--- config.mk ---
export PLATFORM = ihp-sg13g2
export DESIGN_NAME = fix_msg_buffer
export DESIGN_NICKNAME = d
export VERILOG_FILES = /design/src/rtl/fix_buf_pkg.sv /design/src/rtl/fix_buf_ram.sv /design/src/rtl/fix_msg_buffer.sv
export SDC_FILE = /design/constraint.sdc
export NUM_CORES = 2
export LEC_CHECK = 0
export BUFFER_PORTS_ARGS = -buffer_cell sg13g2_buf_2
export CORE_MARGIN = 20
export CORE_UTILIZATION = 40
export CTS_CLUSTER_DIAMETER = 40
export CTS_CLUSTER_SIZE = 5
export DETAILED_ROUTE_END_ITERATION = 10
export HOLD_SLACK_MARGIN = 0.02
export PLACE_DENSITY_LB_ADDON = 0.1
export SETUP_SLACK_MARGIN = 0.1
export SLEW_MARGIN = 20
export SYNTH_ARGS = -nofsm -noshare
export SYNTH_HDL_FRONTEND = slang
export SYNTH_SLANG_ARGS = --single-unit
--- constraint.sdc ---
create_clock -name clk -period 5.41 [get_ports clk]
set_clock_uncertainty 0.1 [all_clocks]
set_input_delay 0.8115 -clock clk [delete_from_list [all_inputs] [get_ports clk]]
set_output_delay 0.8115 -clock clk [all_outputs]
set_load 0.02 [all_outputs]
--- src/rtl/fix_buf_pkg.sv ---
// Shared types and defaults for the outbound FIX message buffer.
package fix_buf_pkg;

  localparam int unsigned DEPTH_DEF = 256;
  localparam int unsigned AW_DEF    = 8;
  localparam int unsigned DW_DEF    = 8;

  // FIX field separator, used by the message generator
  localparam logic [7:0] FIX_SOH = 8'h01;

  typedef enum logic [1:0] {
    IDLE  = 2'd0,
    FILL  = 2'd1,
    HOLD  = 2'd2,
    DRAIN = 2'd3
  } state_e;

endpackage

--- src/rtl/fix_buf_ram.sv ---
// Simple dual-port message RAM: one write port, one registered read port.
module fix_buf_ram #(
  parameter int unsigned DEPTH = 256,
  parameter int unsigned AW    = 8,
  parameter int unsigned DW    = 8
) (
  input  logic          clk,
  input  logic          rst_n,
  input  logic          we,
  input  logic [AW-1:0] waddr,
  input  logic [DW-1:0] wdata,
  input  logic          re,
  input  logic [AW-1:0] raddr,
  output logic [DW-1:0] rdata
);

  logic [DW-1:0] mem_q [DEPTH];
  logic [DW-1:0] rdata_q;

  // Write port; the array itself is never reset
  always_ff @(posedge clk) begin
    if (we) begin
      mem_q[waddr] <= wdata;
    end
  end

  // Registered read; output register clears on reset and holds when idle
  always_ff @(posedge clk) begin
    if (!rst_n) begin
      rdata_q <= '0;
    end else if (re) begin
      rdata_q <= mem_q[raddr];
    end
  end

  assign rdata = rdata_q;

endmodule

--- src/rtl/fix_msg_buffer.sv ---
// Stores one outbound FIX message, computes its checksum and replays it to the slave.
module fix_msg_buffer
  import fix_buf_pkg::*;
#(
  parameter int unsigned DEPTH = DEPTH_DEF,
  parameter int unsigned AW    = AW_DEF,
  parameter int unsigned DW    = DW_DEF
) (
  input  logic          clk,
  input  logic          reset,
  input  logic          wr_valid,
  input  logic [DW-1:0] wr_data,
  input  logic          wr_last,
  output logic          wr_ready,
  input  logic [7:0]    session_initiate,
  input  logic          read_request,
  output logic [DW-1:0] data_out_2,
  output logic [AW-1:0] final_index,
  output logic          fix_message_sent,
  output logic [7:0]    checksum,
  output logic          overflow
);

  localparam logic [AW-1:0] LAST_ADDR = AW'(DEPTH - 1);

  state_e        state_q;
  logic [AW-1:0] wr_ptr_q;
  logic [AW-1:0] rd_ptr_q;
  logic [AW-1:0] final_index_q;
  logic          sent_q;
  logic [7:0]    checksum_q;
  logic [7:0]    acc_q;
  logic          overflow_q;

  logic          abort_c;
  logic          accept_c;
  logic          at_end_c;
  logic          last_c;
  logic          rd_en_c;
  logic [7:0]    acc_d;

  // Handshake and derived strobes
  assign abort_c  = |session_initiate;
  assign wr_ready = ((state_q == IDLE) || (state_q == FILL)) && reset && !abort_c;
  assign accept_c = wr_valid && wr_ready;
  assign at_end_c = (wr_ptr_q == LAST_ADDR);
  assign last_c   = wr_last || at_end_c;
  assign acc_d    = acc_q + 8'(wr_data);
  assign rd_en_c  = reset && !abort_c && read_request &&
                    ((state_q == HOLD) || (state_q == DRAIN));

  // Control FSM, pointers, checksum and status flags
  always_ff @(posedge clk) begin
    if (!reset) begin
      state_q       <= IDLE;
      wr_ptr_q      <= '0;
      rd_ptr_q      <= '0;
      final_index_q <= '0;
      sent_q        <= 1'b0;
      checksum_q    <= '0;
      acc_q         <= '0;
      overflow_q    <= 1'b0;
    end else begin
      sent_q <= 1'b0;
      if (abort_c) begin
        state_q    <= IDLE;
        wr_ptr_q   <= '0;
        rd_ptr_q   <= '0;
        acc_q      <= '0;
        overflow_q <= 1'b0;
      end else begin
        case (state_q)
          IDLE, FILL: begin
            if (accept_c) begin
              wr_ptr_q <= wr_ptr_q + AW'(1);
              acc_q    <= acc_d;
              if (state_q == IDLE) begin
                overflow_q <= 1'b0;
              end
              if (last_c) begin
                // Full buffer without wr_last closes the message as truncated
                state_q       <= HOLD;
                final_index_q <= wr_ptr_q;
                checksum_q    <= acc_d;
                sent_q        <= 1'b1;
                if (at_end_c && !wr_last) begin
                  overflow_q <= 1'b1;
                end
              end else begin
                state_q <= FILL;
              end
            end
          end
          HOLD, DRAIN: begin
            if (read_request) begin
              state_q <= DRAIN;
              if (rd_ptr_q != final_index_q) begin
                rd_ptr_q <= rd_ptr_q + AW'(1);
              end
            end else if (state_q == DRAIN) begin
              state_q  <= IDLE;
              wr_ptr_q <= '0;
              rd_ptr_q <= '0;
              acc_q    <= '0;
            end
          end
          default: state_q <= IDLE;
        endcase
      end
    end
  end

  fix_buf_ram #(
    .DEPTH (DEPTH),
    .AW    (AW),
    .DW    (DW)
  ) u_ram (
    .clk   (clk),
    .rst_n (reset),
    .we    (accept_c),
    .waddr (wr_ptr_q),
    .wdata (wr_data),
    .re    (rd_en_c),
    .raddr (rd_ptr_q),
    .rdata (data_out_2)
  );

  assign final_index      = final_index_q;
  assign fix_message_sent = sent_q;
  assign checksum         = checksum_q;
  assign overflow         = overflow_q;

endmodule

Word-level counts from Yosys, hierarchy flattened
Memory sizes are Yosys's and may differ from the RTL's. A register that Yosys moved wholly into a read port is not among the register bits.
Cells that the tools add are included.
{"block": "classes", "n_bitwise": 4, "reduce_logical": 25, "addsub": 3, "eq_ne": 10, "mux": 19}
{"cell": "8-bit two-way mux", "n": 6}
{"cell": "8-bit one-hot mux with 2 select lines", "n": 2}
{"cell": "8-bit by 1-bit adder with 8-bit output (second input constant)", "n": 2}
{"cell": "11-bit OR reduction", "n": 1}
{"cell": "9-bit OR reduction", "n": 1}
{"cell": "8-bit adder", "n": 1}
{"cell": "8-bit equality test (second input constant)", "n": 1}
{"cell": "2-bit two-way mux", "n": 4}
{"cell": "8-bit inequality test", "n": 1}
{"cell": "8-bit OR reduction", "n": 1}
{"cell": "1-bit logical AND", "n": 7}
{"cell": "1-bit two-way mux", "n": 6}
{"cell": "2-bit inequality test (second input constant)", "n": 3}
{"cell": "3-bit AND reduction", "n": 2}
{"cell": "2-bit equality test (second input constant)", "n": 2}
{"cell": "1-bit inverter", "n": 4}
{"cell": "2-bit one-hot mux with 2 select lines", "n": 1}
{"cell": "2-bit AND reduction", "n": 2}
{"cell": "4-bit AND reduction", "n": 1}
{"cell": "2-bit OR reduction", "n": 2}
{"cell": "1-bit zero test", "n": 3}
{"cell": "1-bit logical OR", "n": 3}
{"cell": "3-bit inequality test (second input constant)", "n": 1}
{"cell": "2-bit by 1-bit equality test with 1-bit output (second input constant)", "n": 1}
{"cell": "other kinds (3)", "n": 3}
{"block": "word_totals", "reg_bits": 44, "elab_cells": 70, "mem_bits_rw": 2048, "output_inout_bits": 27, "n_memories": 1}
{"memory": "u_ram.mem_q", "words": 256, "word_bits": 8, "rd": 1, "rd_ports_with_merged_regs": 1, "wr": 1, "line_no": "fix_buf_ram.sv:17", "rtl": "logic [DW-1:0] mem_q [DEPTH];"}

Longest topological paths before layout
{"block": "depth", "ltp_word": 7, "ltp_mapped": 14}

Hierarchy
Synthesis repeated with hierarchy kept, for this count alone.
{"block": "unflattened", "cells_unflattened": 6839, "hier_area_um2": 183321.3}
{"module": "fix_buf_ram", "n_inst": 1, "cells_each": 6516, "area_each_um2": 178582.4}
{"module": "fix_msg_buffer", "n_inst": 1, "cells_each": 323, "area_each_um2": 4738.9}

Worst setup path before layout
Ideal clock, no wire load.
{"block": "synth_timing", "kind": "input-to-reg", "from": "input port session_initiate[6]", "to": "memory u_ram.mem_q[31][0]", "n_path_buf": 5, "cell_stages": 13, "arrival_ns": 2.147, "setup_time_ns": 0.122, "setup_slack_ns": 3.041, "required_time_ns": 5.188, "cell_sequence": "nor4_2 > nand4_1 > buf_4 > nor2_2 > nand2_1 > buf_4 > nor3_2 > nor2b_1 > buf_4 > buf_8 > and2_1 > buf_8 > mux2_1"}
{"block": "synth_via", "elab_chain_cells": 6}
{"element": "start, declared", "line_no": "fix_msg_buffer.sv:15", "rtl": "input logic [7:0] session_initiate,"}
{"element": "8-bit OR reduction", "line_no": "fix_msg_buffer.sv:43", "rtl": "assign abort_c = |session_initiate;"}
{"element": "1-bit zero test", "line_no": "fix_msg_buffer.sv:44", "rtl": "assign wr_ready = ((state_q == IDLE) || (state_q == FILL)) && reset && !abort_c;"}
{"element": "1-bit logical AND", "line_no": "fix_msg_buffer.sv:44"}
{"element": "named net wr_ready", "line_no": "fix_msg_buffer.sv:14", "rtl": "output logic wr_ready,"}
{"element": "1-bit logical AND", "line_no": "fix_msg_buffer.sv:45", "rtl": "assign accept_c = wr_valid && wr_ready;"}
{"element": "1-bit two-way mux", "line_no": "fix_buf_ram.sv:22", "rtl": "if (we) begin"}
{"element": "1-bit two-way mux (implied by the code)", "line_no": "fix_buf_ram.sv:23", "rtl": "mem_q[waddr] <= wdata;"}
{"element": "end, declared", "line_no": "fix_buf_ram.sv:17"}
The timed path passes the listed nets, and every way through them passes these cells.

==> results.toml <==
[finish]
drive_above_1_share_pct = 8.569
finish.net_count = 10070
fillers = 23820
areaGrowthSynthToFinish_pct = 25.06

[clocking]
cts.sinks = 2100
h-tree-depth = 7
clkTransAtPathRegs_ps = 20
cts_tree = "done"
cts_setup_buffers = 0
cts_buffers = 656
clockBufferDepth = 4
cts-resized-gates = 0
cts_root_buffer = "buf_16"
clock_latency_ps = 490
cts_hold_buf = 0

[logic_synthesis]
yosysSeqAreaShare_pct = 56.95
syn_area_per_cell_um2 = 25.15
ys_ff_latch = 2100
yosys_warnings = 1
yosys.area.top_type = "dfrbpq_1"
synth.most_common_cell = "dfrbpq_1"
synth_top_area_share_pct = 56.95
synth_cell_types = 37
ys.flop_type = "dfrbpq_1"
yosys-top-cells-area = "dfrbpq_1 57%, mux2_1 18%, mux4_1 11%"
ys_top_cells_by_count = "2100 x dfrbpq_1, 1762 x mux2_1, 687 x nand2_1"
syn_area_um2 = 180600
netlist_instances = 7182

[global_routing]
grt_max_degree = 17
grt.busiest_layer = "Metal2"
grt_pass1_wl_um = 596200
grt.total_usage_pct = 10.53
grt_use_metal4_pct = 0.1919
grtUsagemetal2_pct = 23.37
overflow = 0
use_metal3_pct = 18.81
grt_pass1_vias = 67500
antenna_found_initial = 12

[floorplan]
die_y_um = 712.0
die_w_um = 712.0
num_rows = 177
die_area_um2 = 507000
coreArea_um2 = 449300
start_util_pct = 40.21
num_io_pins = 48
tap_cells = 0

[outcome]
violations = "fanout limit"
status = "finished, violations left"

[worst_setup_path]
cp_common_cell = "buf_1"
path_delay_family = "buffers and inverters"
crit_path_start_kind = "flip-flop"
crit_arrival_ps = 3970
critPathCaptureType = "flip-flop"
slowest_delay_ps = 500
path_buf_inv = 4
crit_path_cell_trace = "inv_1 > buf_2 > buf_1 > buf_1 > mux2_1 > mux4_1 > a221oi_1 > nand2b_1 > nand3_1 > nor4_1 > nor2_1"
path_max_fanout = 8
worstPathRequired_ps = 5670
cp_slowest_cell = "inv_1"
critPathKind = "flip-flop to flip-flop"

[sta]
timing.hold.ws_ps = 177.3
max_slew.worst_pin.slew_ps = 1338
setup-tns-final_ps = 0
rsz0062_at_grt = "no"
setup_viol_count_final = 0
slew_viol_final = 0
period_share_pct = 68.48
hold_viol_final = 0
drv_fanout = 1
min_period_ps = 3705
max-slew-margin-rel_pct = 46.65
fmax_mhz = 269.9

[placement]
port_buffers = 47
gp_routability_congestion = 0.4652
hpwl_um = 317700

[job]
cap_violations = 0

[route]
num_vias = 62180
drt_iter0_drc = 2820
routed_via_density = 6.034
drc = 0
drt_wl_total_um = 423500
firstDrtPassIters = 6
antenna_left = 0
wl_per_cell_um = 41.09

[power]
vdd_drop_max_v = 0.007252
p_leak_nw = 15660
p_per_area_nw_per_um2 = 206.0
power_mw = 46.55

[min_path]
hold_class = "flip-flop to flip-flop"
-- sequential cells by signal (all words and copies together) (netlist names), 2 cells and up --
signal       flops
u_ram.rdata      8
state_q          2
rd_ptr_q         8
wr_ptr_q         8
final_index      8
acc_q            8
u_ram.mem_q   2048
checksum         8
-- per-stage QoR --
step / utilization, % / instances / cell area (um^2) / worst slack, ps
global placement: 43.16 / 9391 / 193900 / 1196
detailed placement: 43.16 / 9391 / 193900 / 1197
global route: 50.28 / 10300 / 225900 / 1388
floorplan: - / 9281 / 195900 / 3041
CTS: 50.28 / 10300 / 225900 / 1631
finish: 50.28 / 10310 / 225900 / 1705
-- power breakdown --
| group | internal (mW) | switching, mW |
|---|---|---|
| clock network | 18.2 | 6.83 |
| registers | 21.1 | 0.000527 |
| logic | 0.0484 | 0.386 |
| total | 39.3 | 7.21 |
-- kinds of logic (layout without fill, tap and decap cells) --
family / count (synthesis) / in the layout / synth area share (%)
buffers and inverters: 846 / 1869 / 5.016
AOI/OAI and AO/OA: 706 / 706 / 3.761
muxes: 2285 / 2285 / 28.73
and+or+nand+nor: 1223 / 1223 / 5.369
other: 1 / 2101 / 0.004018
DFF: 2100 / 2100 / 56.95
xor gates and xnor gates: 21 / 21 / 0.1687
-- worst register-to-register path, stage delays in order, from the launching register on --
cell	delay, ps
dfrbpq_1	330
inv_1	500
buf_2	390
buf_1	370
buf_1	380
mux2_1	260
mux4_1	250
a221oi_1	160
nand2b_1	150
nand3_1	330
nor4_1	310
nor2_1	70
-- layout make-up --
class                      instances  area [um^2]  area share (%)
clock inverter                   222         1366          0.6048
antenna                            1        5.443        0.002409
clock buffer                     691        30600           13.55
sequential                      2100       102900           45.54
multi-input combinational       4235        68700           30.41
inverter                          14        78.02         0.03454
tie                             2100        15240           6.747
timing repair buffer             942         7042           3.117
-- path summary, 6_finish.rpt --
path / slack (ps) / cells past startpoint / start / to
setup / recovery: 1710 / 11 / rd_ptr_q[2] / u_ram.rdata[4]
hold / removal: 180 / 2 / u_ram.mem_q[22][4] / u_ram.mem_q[22][4]
setup reg to reg: 1710 / 11 / rd_ptr_q[2] / u_ram.rdata[4]
hold reg to reg: 180 / 2 / u_ram.mem_q[22][4] / u_ram.mem_q[22][4]
-- cells in the final DEF (no fill, tap or decap), types with 140 or more instances in the layout --
cell / count
buf_16: 657
dfrbpq_1: 2100
o21ai_1: 547
inv_1: 148
nand2b_1: 140
buf_1: 850
tiehi: 2100
nand2_1: 687
mux2_1: 1762
nor2_1: 161
mux4_1: 523
-- layer usage --
layer	share of wire, %	vias to the layer above	wire [um]
Metal1	-	31990	-
Metal2	49	29290	208600
Metal3	49	854	205700
Metal4	2.0	42	8272
Metal5	0.23	-	975
Note: power is estimated with default switching activity, not from simulation.
